[config.mk]
export PLATFORM = ihp-sg13g2
export DESIGN_NAME = serial_magnitude_comparator
export DESIGN_NICKNAME = d
export VERILOG_FILES = /design/src/rtl/serial_magnitude_comparator_pkg.sv /design/src/rtl/serial_magnitude_comparator_bit_compare_slice.sv /design/src/rtl/serial_magnitude_comparator.sv
export SDC_FILE = /design/constraint.sdc
export NUM_CORES = 1
export LEC_CHECK = 0
export BUFFER_PORTS_ARGS = -buffer_cell sg13g2_buf_2
export CORE_MARGIN = 20
export CORE_UTILIZATION = 48
export DETAILED_ROUTE_END_ITERATION = 7
export GPL_ROUTABILITY_DRIVEN = 1
export PLACE_DENSITY = 0.73
export SLEW_MARGIN = 20
export SYNTH_ARGS = -nofsm -noshare
export SYNTH_HDL_FRONTEND = slang
export SYNTH_HIERARCHICAL = 1
export SYNTH_SLANG_ARGS = --single-unit
[constraint.sdc]
create_clock -name clk -period 1 [get_ports clk]
set_input_delay 0 -clock clk [delete_from_list [all_inputs] [get_ports clk]]
set_output_delay 0 -clock clk [all_outputs]
set_load 0.02 [all_outputs]
[src/rtl/serial_magnitude_comparator_pkg.sv]
`default_nettype none
// ============================================================================
// Module   : serial_magnitude_comparator_pkg
// Brief    : Shared state encodings, default width and result encodings for
//            the bit-serial magnitude comparator.
// Revision : 1.0 - initial release
// ============================================================================
package serial_magnitude_comparator_pkg;

    localparam int DEFAULT_WIDTH = 8;

    typedef enum logic [1:0] {
        ST_IDLE  = 2'd0,
        ST_SHIFT = 2'd1,
        ST_DONE  = 2'd2
    } state_t;

    // Result flags packed as {eq, a_gt_b, b_gt_a}
    localparam logic [2:0] RES_NONE = 3'b000;
    localparam logic [2:0] RES_EQ   = 3'b100;
    localparam logic [2:0] RES_AGTB = 3'b010;
    localparam logic [2:0] RES_BGTA = 3'b001;

endpackage : serial_magnitude_comparator_pkg
`default_nettype wire

[src/rtl/serial_magnitude_comparator_bit_compare_slice.sv]
`default_nettype none
// ============================================================================
// Module   : bit_compare_slice
// Brief    : Combinational one-bit magnitude compare slice (MSB-first chain).
//            Behavioural twin of the gate-level slice.
// Revision : 1.0 - initial release
// ============================================================================
module bit_compare_slice (
    input  logic ai_i,
    input  logic bi_i,
    input  logic e0_i,
    input  logic g0_i,
    output logic e1_o,
    output logic g1_o
);

    // g tracks "B greater so far"; it can only be set while still equal.
    assign e1_o = e0_i & ~(ai_i ^ bi_i);
    assign g1_o = g0_i | (~ai_i & bi_i & e0_i);

endmodule : bit_compare_slice
`default_nettype wire

[src/rtl/serial_magnitude_comparator.sv]
`default_nettype none
// ============================================================================
// Module   : serial_magnitude_comparator
// Brief    : Bit-serial unsigned A/B magnitude comparator, MSB first.
//            Optional macro SERIAL_CMP_EARLY_EXIT_EN finishes on first
//            differing bit.
// Revision : 1.0 - initial release
// ============================================================================
module serial_magnitude_comparator
    import serial_magnitude_comparator_pkg::*;
#(
    parameter int WIDTH = DEFAULT_WIDTH
) (
    input  logic             clk,
    input  logic             rst_n,
    input  logic             start_i,
    input  logic [WIDTH-1:0] a_i,
    input  logic [WIDTH-1:0] b_i,
    output logic             busy_o,
    output logic             done_o,
    output logic             eq_o,
    output logic             a_gt_b_o,
    output logic             b_gt_a_o
);

    localparam int CNT_W = $clog2(WIDTH + 1);

    state_t             state_q, state_d;
    logic [WIDTH-1:0]   sa_q, sa_d;
    logic [WIDTH-1:0]   sb_q, sb_d;
    logic [CNT_W-1:0]   cnt_q, cnt_d;
    logic               e_q, e_d;
    logic               g_q, g_d;
    logic               eq_q, eq_d;
    logic               agtb_q, agtb_d;
    logic               bgta_q, bgta_d;

    logic               slice_e;
    logic               slice_g;
    logic               last_bit;
    logic               finish;

    bit_compare_slice u_slice (
        .ai_i (sa_q[WIDTH-1]),
        .bi_i (sb_q[WIDTH-1]),
        .e0_i (e_q),
        .g0_i (g_q),
        .e1_o (slice_e),
        .g1_o (slice_g)
    );

    assign last_bit = (cnt_q == CNT_W'(1));

`ifdef SERIAL_CMP_EARLY_EXIT_EN
    assign finish = last_bit | ~slice_e;
`else
    assign finish = last_bit;
`endif

    always_comb begin
        state_d = state_q;
        sa_d    = sa_q;
        sb_d    = sb_q;
        cnt_d   = cnt_q;
        e_d     = e_q;
        g_d     = g_q;
        eq_d    = eq_q;
        agtb_d  = agtb_q;
        bgta_d  = bgta_q;

        case (state_q)
            ST_IDLE, ST_DONE: begin
                if (start_i) begin
                    state_d = ST_SHIFT;
                    sa_d    = a_i;
                    sb_d    = b_i;
                    cnt_d   = CNT_W'(WIDTH);
                    e_d     = 1'b1;
                    g_d     = 1'b0;
                end else begin
                    state_d = ST_IDLE;
                end
            end
            ST_SHIFT: begin
                e_d   = slice_e;
                g_d   = slice_g;
                sa_d  = sa_q << 1;
                sb_d  = sb_q << 1;
                cnt_d = cnt_q - CNT_W'(1);
                if (finish) begin
                    state_d = ST_DONE;
                    eq_d    = slice_e;
                    bgta_d  = slice_g;
                    agtb_d  = ~slice_e & ~slice_g;
                end
            end
            default: state_d = ST_IDLE;
        endcase
    end

    always_ff @(posedge clk or negedge rst_n) begin
        if (!rst_n) begin
            state_q <= ST_IDLE;
            sa_q    <= '0;
            sb_q    <= '0;
            cnt_q   <= '0;
            e_q     <= 1'b1;
            g_q     <= 1'b0;
            eq_q    <= 1'b0;
            agtb_q  <= 1'b0;
            bgta_q  <= 1'b0;
        end else begin
            state_q <= state_d;
            sa_q    <= sa_d;
            sb_q    <= sb_d;
            cnt_q   <= cnt_d;
            e_q     <= e_d;
            g_q     <= g_d;
            eq_q    <= eq_d;
            agtb_q  <= agtb_d;
            bgta_q  <= bgta_d;
        end
    end

    assign busy_o   = (state_q == ST_SHIFT);
    assign done_o   = (state_q == ST_DONE);
    assign eq_o     = eq_q;
    assign a_gt_b_o = agtb_q;
    assign b_gt_a_o = bgta_q;

endmodule : serial_magnitude_comparator
`default_nettype wire

Word-level counts from Yosys, hierarchy flattened
Index checks and enable logic that the tools add are counted.
Widths: inputs -> output; s select.

operators by class
  reductions and logical operators = 5
  add/sub/neg operators = 1
  eq/ne operators = 5
  muxes and demuxes = 13
  bitwise gates (word level) = 10

operators with widths
  operator             count
  $pmux 8 s2           2
  $mux 8               2
  $pmux 4 s2           1
  $and 1x1->1          4
  $eq 4x1->1 const B   1
  $mux 4               1
  $not 1->1            4
  $pmux 1 s2           2
  $pmux 2 s2           1
  $reduce_and 2->1     2
  $sub 4x1->4 const B  1
  $mux 1               3
  $eq 2x1->1 const B   1
  $eq 2x2->1 const B   1
  $logic_not 2->1      1
  $mux 2               1
  $ne 2x1->1 const B   1
  $ne 2x2->1 const B   1
  $reduce_bool 2->1    1
  $reduce_or 2->1      1
  $or 1x1->1           1
  $xor 1x1->1          1

storage, ports and cells
  input port bits = 19
  register bits = 27
  logic and storage cells = 43

Longest topological paths before layout
Gate-level depths: netlist of run 1.

  depth in word-level cells = 6
  gate-level depth with buffers = 5

Hierarchy
Netlist of run 1, hierarchy kept.

by module, submodules not included
  module                       area each (um^2)  instances  cells an instance  seq. area each (um^2)
  serial_magnitude_comparator  2064.3            1          111                1322.7
  bit_compare_slice            45.4              1          4                  0.0

Worst setup path before layout of run 1
Ideal clock, no wire load.

  kind = reg-to-reg
  start point = reg state_q[1]
  end point = reg agtb_q, in the netlist a_gt_b_o
  period minus slack after synthesis = 883 ps
  setup slack = 117 ps
  arrival time = 764 ps
  stages on the path, launching flop included = 5
  required time = 881 ps
  cells stage by stage = dfrbpq_1 > nand2b_2 > inv_4 > nand4_1 > mux2_1

on the way
  longest elaborated chain between the ends = 2

RTL lines
  element                     RTL line                            RTL
  start: declaration          serial_magnitude_comparator.sv:28   state_t state_q, state_d;
  start signal: assignment    serial_magnitude_comparator.sv:113  state_q <= state_d;
  $eq 2x1->1                  serial_magnitude_comparator.sv:71   case (state_q)
  $reduce_and 2->1 (no line)  --
  end signal: assignment      serial_magnitude_comparator.sv:120  agtb_q <= agtb_d;
  end: declaration            serial_magnitude_comparator.sv:35   logic agtb_q, agtb_d;

Every way passes these cells.
A chain may end at the register's enable or synchronous reset.

Worst setup path in the final report of run 1
  start point = reg state_q[1]
  end point = reg sb_q[6]

on the way
  longest elaborated chain between the ends = 4
  elaborated cells on any way between the ends = 8
  those cells by class = eq/ne (3); mux (1); reduce/logical (4)

RTL lines
  element                                                           RTL line                            RTL
  $eq 2x2->1 / $logic_not 2->1 (equally long branches)              serial_magnitude_comparator.sv:71
  $reduce_or 2->1                                                   serial_magnitude_comparator.sv:71
  $ne 2x2->1 (no line) / $reduce_bool 2->1 (equally long branches)  --
  $reduce_and 2->1 (no line)                                        --
  end signal: assignment                                            serial_magnitude_comparator.sv:105  sb_q <= '0;
  end signal: assignment                                            serial_magnitude_comparator.sv:115  sb_q <= sb_d;
  end: declaration                                                  serial_magnitude_comparator.sv:30   logic [WIDTH-1:0] sb_q, sb_d;

Parallel ways exist; a longest one is shown, timed or not.

==> results.py, run 1 <==
metrics = {
    "synth": {
        "synth_cells": 115,
        "syn_nets": 134,
        "netlist_top_cells_area": "dfrbpq_1 63%, o21ai_1 9.0%, a22oi_1 7.2%",
        "yosysMostFrequentCell": "dfrbpq_1",
        "synth_common_cells": "27 x dfrbpq_1, 21 x inv_1, 21 x o21ai_1",
        "yosys_register_bits": 27,
        "synth_area_sq_mm": 0.00211,
        "yosys_warnings": 4,
        "yosys_most_used_dff": "dfrbpq_1",
        "synth_cell_type_count": 21,
        "synth_top_cell_by_area": "dfrbpq_1",
        "synth-seq-area-share": 0.627,
        "syn_avg_cell_area_sq_um": 18.3,
        "yosysTopAreaCellShare": 0.627,
    },
    "worst_setup_path": {
        "max_stage_delay_ns": 0.19,
        "start_kind": "register",
        "crit_arrival_ns": 0.98,
        "cp_data_required_time_ns": 1.07,
        "critPathMaxFanout": 8,
        "r2r-end": "sb_q[6]",
        "crit_path_end_kind": "register",
        "path_cells": "nand2b_2 > nand2_1 > buf_1 > o21ai_1",
        "ff2ff_path_depth": 4,
        "rrSetupSlack_ns": 0.09,
        "crit_slowest_cell": "dfrbpq_1",
        "path_class": "register to register",
        "reg2reg_from": "state_q[1]",
    },
    "die": {
        "initial_core_util": 0.531,
        "core_sq_mm": 0.00398,
        "die_h_um": 106,
        "io_pins": 24,
        "tapcell.inserted": 0,
        "die_area_sq_mm": 0.0113,
        "placementRows": 16,
        "chipWidth_um": 106,
    },
    "cts": {
        "cts_made_buffers": 5,
        "cts_root_buf": "buf_2",
        "clockBufferDepth": 2,
        "clock_sinks": 27,
        "cts_tree": "done",
        "clk_latency_ns": 0.21,
        "cts_setup_buffers": 0,
        "htree_levels": 2,
        "path_clk_slew_ns": 0.08,
    },
    "final_layout": {
        "drive_gt1_frac": 0.196,
        "postLayoutCoreUtil": 0.684,
        "num-fill-cells": 180,
        "regArea_sq_mm": 0.00132,
        "syn2layout_area_growth_pct": 29.0,
        "n_antenna_cell": 0,
        "multiInputGateArea_sq_um": 639,
        "nets": 188,
    },
    "place": {
        "routabilityCongestion": 0.512,
        "dp_hpwl_mm": 2.66,
        "port_buffers": 23,
    },
    "sta": {
        "drv_fanout": 0,
        "period_minus_slack_ns": 0.914,
        "max_freq_mhz": 1090,
        "post-route-period-util": 0.914,
        "skew_ns": 0.00811,
        "setup_viol_count_final": 0,
        "rsz0062_at_grt": "false",
        "timing.hold.ws_ns": 0.0227,
        "hold_violations": 0,
        "tightest_slew_ns": 0.318,
        "setup_tns_ns": 0,
        "drv_slew": 0,
        "slew_headroom": 0.873,
    },
    "routing": {
        "drt-pass1-iter-count": 4,
        "drt_iter0_drc": 63,
        "postRouteAntennaNets": 0,
        "routed_wl_mm": 3.62,
        "viasPerCell": 5.72,
        "route.detailed.drc": 0,
        "vias": 961,
        "wire_per_inst_um": 21.5,
    },
    "min_path": {
        "hold_path_class": "input pin to async pin",
    },
    "global_route": {
        "grt_usage": 0.0477,
        "grt_pass1_wl_mm": 5.78,
        "overflow": 0,
        "antenna_found_initial": 0,
        "grt_pass1_vias": 963,
        "grt_max_degree": 9,
    },
    "power_and_ir_drop": {
        "vdd_drop_max_mv": 8.97,
        "powerDensity_mw_per_mm2": 1350,
        "p_leak_nw": 100,
    },
    "outcome": {
        "status": "finished, final reports clean",
    },
    "flow_run": {
        "maxCapViolCount": 0,
    },
}
[cell type report]
cell class	count	area share
Clock buffer	5	0.0167
Clock inverter	1	0.00200
Inverter	22	0.0460
Multi-Input combinational cell	63	0.235
Sequential cell	27	0.486
Timing Repair Buffer	50	0.215
[flip-flops by register name (all words and copies together), names as in the netlist]
register  flops
sa_q          8
sb_q          8
cnt_q         4
state_q       2
a_gt_b_o      1
b_gt_a_o      1
e_q           1
eq_o          1
g_q           1
[worst max-delay path by stage]
| stage | startpoint | endpoint | slack, ns | depth (start not counted) |
|---|---|---|---|---|
| floorplan | state_q[1] | a_gt_b_o | 0.12 | 4 |
| CTS | state_q[0] | busy_o | 0.07 | 4 |
| finish | state_q[1] | sb_q[6] | 0.09 | 4 |
| detailed placement | state_q[0] | a_gt_b_o | 0.12 | 5 |
| global placement | state_q[1] | b_gt_a_o | 0.15 | 5 |
| global route | state_q[1] | sb_q[6] | 0.02 | 4 |
[cells in the final DEF (no fill, tap or decap), drive strengths merged]
cell type	n
mux2	4
nand4	1
nand3	2
nor4	1
xnor2	1
and2	2
a21o	1
inv	23
nor3	1
buf	39
dlygate4sd3	16
nor2	2
o21ai	21
a22oi	14
nand2	7
nor2b	2
nand3b	1
dfrbpq	27
nand2b	3
[stage by stage]
step / cells / power, mW / setup WS (ns) / area (sq um)
2_1_floorplan: 115 / 2.99 / 0.117 / 2110
3_3_place_gp: 146 / 3.31 / 0.146 / 2410
3_5_place_dp: 146 / 3.35 / 0.122 / 2410
4_1_cts: 168 / 3.69 / 0.0681 / 2720
5_1_grt: 168 / 3.88 / 0.0229 / 2720
6_report: 168 / 3.68 / 0.0862 / 2720
[power by group]
| group | switching, mW | total (mW) | internal [mW] |
|---|---|---|---|
| Sequential | 0.164 | 2.28 | 2.12 |
| Clock | 0.208 | 0.312 | 0.104 |
| Combinational | 0.598 | 1.09 | 0.492 |
| Total | 0.970 | 3.68 | 2.71 |
[per-layer routing]
metal   global-route usage  wire, um  vias up
Metal5                   0         0        -
Metal4                   0        45        0
Metal3              0.0731      1610       13
Metal2               0.124      1960      429
Metal1                   -         -      519
[logic make-up after synthesis]
family / count (synthesis) / share of synthesized area
simple gates: 22 / 0.0929
xor+xnor: 1 / 0.00688
compound gates: 36 / 0.168
buf+inv: 25 / 0.0705
mux: 4 / 0.0344
flops: 27 / 0.627
[worst max-delay path: cells and delay by family (launching register included)]
family / cells / cell delay [ns]
flip-flops: 1 / 0.19
AO/OA/AOI/OAI: 1 / 0.13
AND/OR/NAND/NOR: 2 / 0.29
buffers and inverters: 1 / 0.18
[timing repair]
item | 4_1_cts | 5_1_grt
resized for setup | 0 | 1
hold endpoints to repair | 16 | 0
endpoints found under the setup margin | 0 | 1
hold buffers | 16 | 0
No activity file was read; power rests on OpenSTA's default activity.
==> run 2: changes to the inputs <==
--- a/config.mk
+++ b/config.mk
@@ -7,10 +7,11 @@
 export LEC_CHECK = 0
 export BUFFER_PORTS_ARGS = -buffer_cell sg13g2_buf_2
 export CORE_MARGIN = 20
-export CORE_UTILIZATION = 48
+export CORE_UTILIZATION = 50
+export CTS_BUF_LIST = sg13g2_buf_2
 export DETAILED_ROUTE_END_ITERATION = 7
 export GPL_ROUTABILITY_DRIVEN = 1
-export PLACE_DENSITY = 0.73
+export PLACE_DENSITY = 0.78
 export SLEW_MARGIN = 20
 export SYNTH_ARGS = -nofsm -noshare
 export SYNTH_HDL_FRONTEND = slang
==> results.py, run 2 (same netlist as run 1, synthesis figures left out) <==
metrics = {
    "outcome": {
        "status": "finished, final reports clean",
    },
    "final_layout": {
        "nets": 196,
        "n_antenna_cell": 0,
        "top_regs": "sa_q: 8 flops, sb_q: 8 flops, cnt_q: 4 flops",
        "final_cell_mix": "32 x buf_2, 27 x dfrbpq_1, 22 x inv_1",
        "syn2layout_area_growth_pct": 31.7,
        "drive_gt1_frac": 0.205,
        "final_common_cell": "buf_2",
        "final_area_sq_mm": 0.00278,
    },
    "worst_setup_path": {
        "crit_path_end_kind": "register",
        "crit_arrival_ns": 0.99,
        "path_class": "register to register",
        "rrSetupSlack_ns": 0.08,
        "start_kind": "register",
        "critPathMaxFanout": 6,
        "cp_data_required_time_ns": 1.07,
    },
    "routing": {
        "wire_per_inst_um": 23.7,
        "routed_wl_mm": 4.16,
        "viasPerCell": 5.81,
        "routed.top_layer": "Metal4",
        "drt-pass1-iter-count": 4,
        "vias": 1023,
        "postRouteAntennaNets": 0,
        "drt_iter0_drc": 60,
        "wl_metal2_mm": 2.32,
        "wl_metal4_um": 110,
        "route.detailed.drc": 0,
        "wl_metal3_mm": 1.73,
    },
    "sta": {
        "drv_slew": 0,
        "tightest_slew_ns": 0.209,
        "post-route-period-util": 0.917,
        "postLayoutSetupSlackWorst_ns": 0.0829,
        "drv_fanout": 0,
        "hold_violations": 0,
        "period_minus_slack_ns": 0.917,
        "setup_viol_count_final": 0,
        "skew_ns": 0.0106,
        "max_freq_mhz": 1090,
        "slew_headroom": 0.917,
    },
    "power_and_ir_drop": {
        "powerDensity_mw_per_mm2": 1350,
        "p_leak_nw": 94.2,
        "vdd_drop_max_mv": 10.1,
    },
    "place": {
        "dp_hpwl_mm": 2.87,
        "port_buffers": 23,
        "dp_slack_ns": 0.0112,
        "routabilityCongestion": 0.524,
        "place_area_sq_mm": 0.00239,
    },
    "cts": {
        "cts_root_buf": "buf_2",
        "htree_levels": 2,
        "clk_latency_ns": 0.21,
        "cts_made_buffers": 5,
        "cts_tree": "done",
        "clockBufferDepth": 2,
        "clock_sinks": 27,
        "path_clk_slew_ns": 0.07,
    },
    "global_route": {
        "grt_pass1_vias": 1036,
        "grt_max_degree": 9,
        "grt_pass1_wl_mm": 6.62,
        "overflow": 0,
        "antenna_found_initial": 0,
        "grt_usage": 0.0573,
    },
    "die": {
        "chipWidth_um": 105,
        "placementRows": 16,
        "initial_core_util": 0.538,
        "tapcell.inserted": 0,
        "die_h_um": 105,
        "core_sq_mm": 0.00392,
        "die_area_sq_mm": 0.0110,
        "io_pins": 24,
    },
    "flow_run": {
        "maxCapViolCount": 0,
    },
    "min_path": {
        "hold_path_class": "register to register",
    },
}
==> run 2: changes by cell type in the layout (fill, tap and decap cells not counted), sizes merged <==
cell | before | now
buf | 39 | 45
dlygate4sd3 | 16 | 18
==> run 2: metal layers <==
| layer | vias to the layer above | GRT usage |
|---|---|---|
| Metal1 | 532 | - |
| Metal2 | 467 | 0.157 |
| Metal3 | 24 | 0.0824 |
| Metal4 | 0 | 0 |
| Metal5 | - | 0 |
==> run 2: layout make-up <==
| class | instances | area, sq um |
|---|---|---|
| fillers | 167 | 1140 |
| repair buffers | 58 | 633 |
| flip-flops and latches | 27 | 1320 |
| clock buffers | 5 | 45.4 |
| inverters | 22 | 125 |
| clock inverters | 1 | 5.44 |
| multi-input cells | 63 | 648 |
==> run 2: final timing paths <==
kind | cells past startpoint | startpoint | to
max in group asynchronous | 3 | rst_n | sa_q[7]
min in group asynchronous | 2 | rst_n | sa_q[0]
min | 2 | sb_q[1] | sb_q[1]
max reg2reg | 5 | state_q[1] | cnt_q[0]
min reg2reg | 2 | sb_q[1] | sb_q[1]
max | 5 | state_q[1] | cnt_q[0]
==> run 2: metrics by stage <==
step                TNS, ns  cells   util  hold WS [ns]  power, mW
finish                    0    176  0.709         0.313       3.76
global placement          0    148  0.610         0.162       3.27
global route        -0.0140    176  0.709         0.321       3.98
floorplan                 0    115      -        0.0956       2.99
detailed placement        0    148  0.610         0.169       3.35
CTS                       0    170  0.691       0.00503       3.68
==> run 2: repair_timing <==
item | CTS | global route
endpoints found under the hold margin | 16 | 2
resized for setup | 1 | 4
endpoints found under the setup margin | 1 | 14
hold buffers | 16 | 2
setup buffers | 0 | 4
==> run 2: worst max-delay path, stage by stage, from the launching register on <==
cell      delay, ns
dfrbpq_1       0.20
nand2b_2       0.12
buf_1          0.10
nand2_1        0.10
buf_1          0.15
o21ai_1        0.12
==> run 2: where the power goes <==
group / switching (mW) / total, mW / internal, mW
registers: 0.177 / 2.29 / 2.12
logic: 0.634 / 1.15 / 0.515
clock network: 0.211 / 0.315 / 0.104
==> run 3: changes to the inputs <==
--- a/config.mk
+++ b/config.mk
@@ -6,12 +6,14 @@
 export NUM_CORES = 1
 export LEC_CHECK = 0
 export BUFFER_PORTS_ARGS = -buffer_cell sg13g2_buf_2
+export CORE_ASPECT_RATIO = 1.25
 export CORE_MARGIN = 20
-export CORE_UTILIZATION = 50
+export CORE_UTILIZATION = 32
 export CTS_BUF_LIST = sg13g2_buf_2
+export CTS_CLUSTER_DIAMETER = 40
 export DETAILED_ROUTE_END_ITERATION = 7
 export GPL_ROUTABILITY_DRIVEN = 1
-export PLACE_DENSITY = 0.78
+export PLACE_DENSITY = 0.54
 export SLEW_MARGIN = 20
 export SYNTH_ARGS = -nofsm -noshare
 export SYNTH_HDL_FRONTEND = slang
==> results.py, run 3 (same netlist as run 1, synthesis figures left out) <==
metrics = {
    "sta": {
        "hold_violations": 0,
        "setup_tns_ns": 0,
        "period_minus_slack_ns": 0.889,
        "setup_viol_count_final": 0,
        "skew_ns": 0.0102,
        "drv_slew": 0,
        "drv_fanout": 0,
        "tightest_slew_ns": 0.259,
        "timing.hold.ws_ns": 0.0271,
        "rsz0062_at_grt": "false",
        "max_freq_mhz": 1120,
        "post-route-period-util": 0.889,
        "slew_headroom": 0.897,
    },
    "final_layout": {
        "syn2layout_area_growth_pct": 29.8,
        "n_antenna_cell": 0,
        "top_regs": "sa_q: 8 flops, sb_q: 8 flops, cnt_q: 4 flops",
        "drive_gt1_frac": 0.213,
        "nets": 189,
        "final_cell_mix": "31 x buf_2, 27 x dfrbpq_1, 22 x inv_1",
        "final_common_cell": "buf_2",
    },
    "die": {
        "chipWidth_um": 113,
        "die_area_sq_mm": 0.0147,
        "core_sq_mm": 0.00626,
        "io_pins": 24,
        "placementRows": 23,
        "die_h_um": 131,
        "initial_core_util": 0.337,
        "tapcell.inserted": 0,
    },
    "power_and_ir_drop": {
        "intPower_mw": 2.72,
        "clkPwrFrac": 0.086,
        "powerDensity_mw_per_mm2": 1350,
        "pwr-share-seq": 0.615,
        "p_leak_nw": 235,
        "p_comb_frac": 0.299,
        "p_switching_uw": 989,
        "vdd_drop_max_mv": 7.97,
        "finalPower_mw": 3.71,
        "p_sw_frac": 0.266,
    },
    "routing": {
        "viasPerCell": 5.72,
        "vias": 967,
        "route.detailed.drc": 0,
        "postRouteAntennaNets": 0,
        "drt-pass1-iter-count": 4,
        "wl_metal4_um": 43,
        "wl_metal3_mm": 1.60,
        "drt_iter0_drc": 58,
        "wl_metal2_mm": 2.27,
        "routed_wl_mm": 3.92,
        "wire_per_inst_um": 23.2,
    },
    "worst_setup_path": {
        "start_kind": "register",
        "reg2reg_from": "state_q[0]",
        "ff2ff_path_depth": 5,
        "path_class": "register to register",
        "r2r-end": "cnt_q[1]",
        "cp_data_required_time_ns": 1.11,
        "crit_path_end_kind": "register",
        "critPathMaxFanout": 8,
        "crit_arrival_ns": 1.00,
        "rrSetupSlack_ns": 0.11,
    },
    "global_route": {
        "grt_pass1_wl_mm": 6.20,
        "overflow": 0,
        "grt_pass1_vias": 1030,
        "antenna_found_initial": 0,
        "grt_max_degree": 9,
        "grt_usage": 0.0389,
    },
    "place": {
        "port_buffers": 23,
        "routabilityCongestion": 0.474,
        "dp_hpwl_mm": 2.87,
    },
    "cts": {
        "cts_root_buf": "buf_2",
        "cts_tree": "done",
        "clock_sinks": 27,
        "cts_made_buffers": 5,
        "htree_levels": 2,
        "path_clk_slew_ns": 0.08,
        "clockBufferDepth": 2,
        "clk_latency_ns": 0.21,
    },
    "flow_run": {
        "maxCapViolCount": 0,
    },
    "outcome": {
        "status": "finished, final reports clean",
    },
    "min_path": {
        "hold_path_class": "input pin to async pin",
    },
}
run 3: critical path, cell delays in order, from the launching register on:
cell and delay (ns):
dfrbpq_1 0.24, nand2b_2 0.12, inv_4 0.05, buf_1 0.16, nand2_1 0.10, a21o_1 0.12
run 3: worst max path at each step:
| stage | from | endpoint | depth (start not counted) |
|---|---|---|---|
| floorplan | state_q[1] | a_gt_b_o | 4 |
| global placement | state_q[1] | b_gt_a_o | 4 |
| detailed placement | state_q[0] | a_gt_b_o | 4 |
| CTS | state_q[0] | eq_o | 4 |
| global route | state_q[1] | sa_q[3] | 4 |
| finish | state_q[0] | cnt_q[1] | 5 |
run 3: metal layers:
metal,up-vias,share of wire,track usage
Metal5,-,0,0
Metal4,0,0.011,0
Metal3,16,0.41,0.0574
Metal2,434,0.58,0.104
Metal1,517,-,-
run 3: metrics by stage:
stage	utilization	instances	cell area (sq um)	setup WS, ns
final	0.438	169	2740	0.111
after global routing	0.438	169	2740	0.0208
after CTS	0.430	166	2690	0.00693
after detailed placement	0.385	146	2410	0.0556
after global placement	0.385	146	2410	0.0919
after floorplan	-	115	2110	0.117
run 3: timing repair:
item | CTS | global route
resized for setup | 0 | 1
endpoints found under the setup margin | 0 | 5
endpoints found under the hold margin | 14 | 2
setup buffers | 0 | 1
hold buffers | 14 | 2
run 3: final cells by class:
class	instances	area, sq um
multi-input cells	63	639
clock buffers	5	45.4
fillers	390	3520
clock inverters	1	5.44
inverters	22	125
flip-flops and latches	27	1320
repair buffers	51	602
run 3: power groups by stage:
stage	Combinational [mW]	Sequential [mW]	Clock, mW
final	1.11	2.28	0.320
after global routing	1.24	2.31	0.373
after CTS	1.09	2.29	0.329
after detailed placement	1.05	2.32	0
after global placement	1.03	2.30	0
after floorplan	0.694	2.30	0
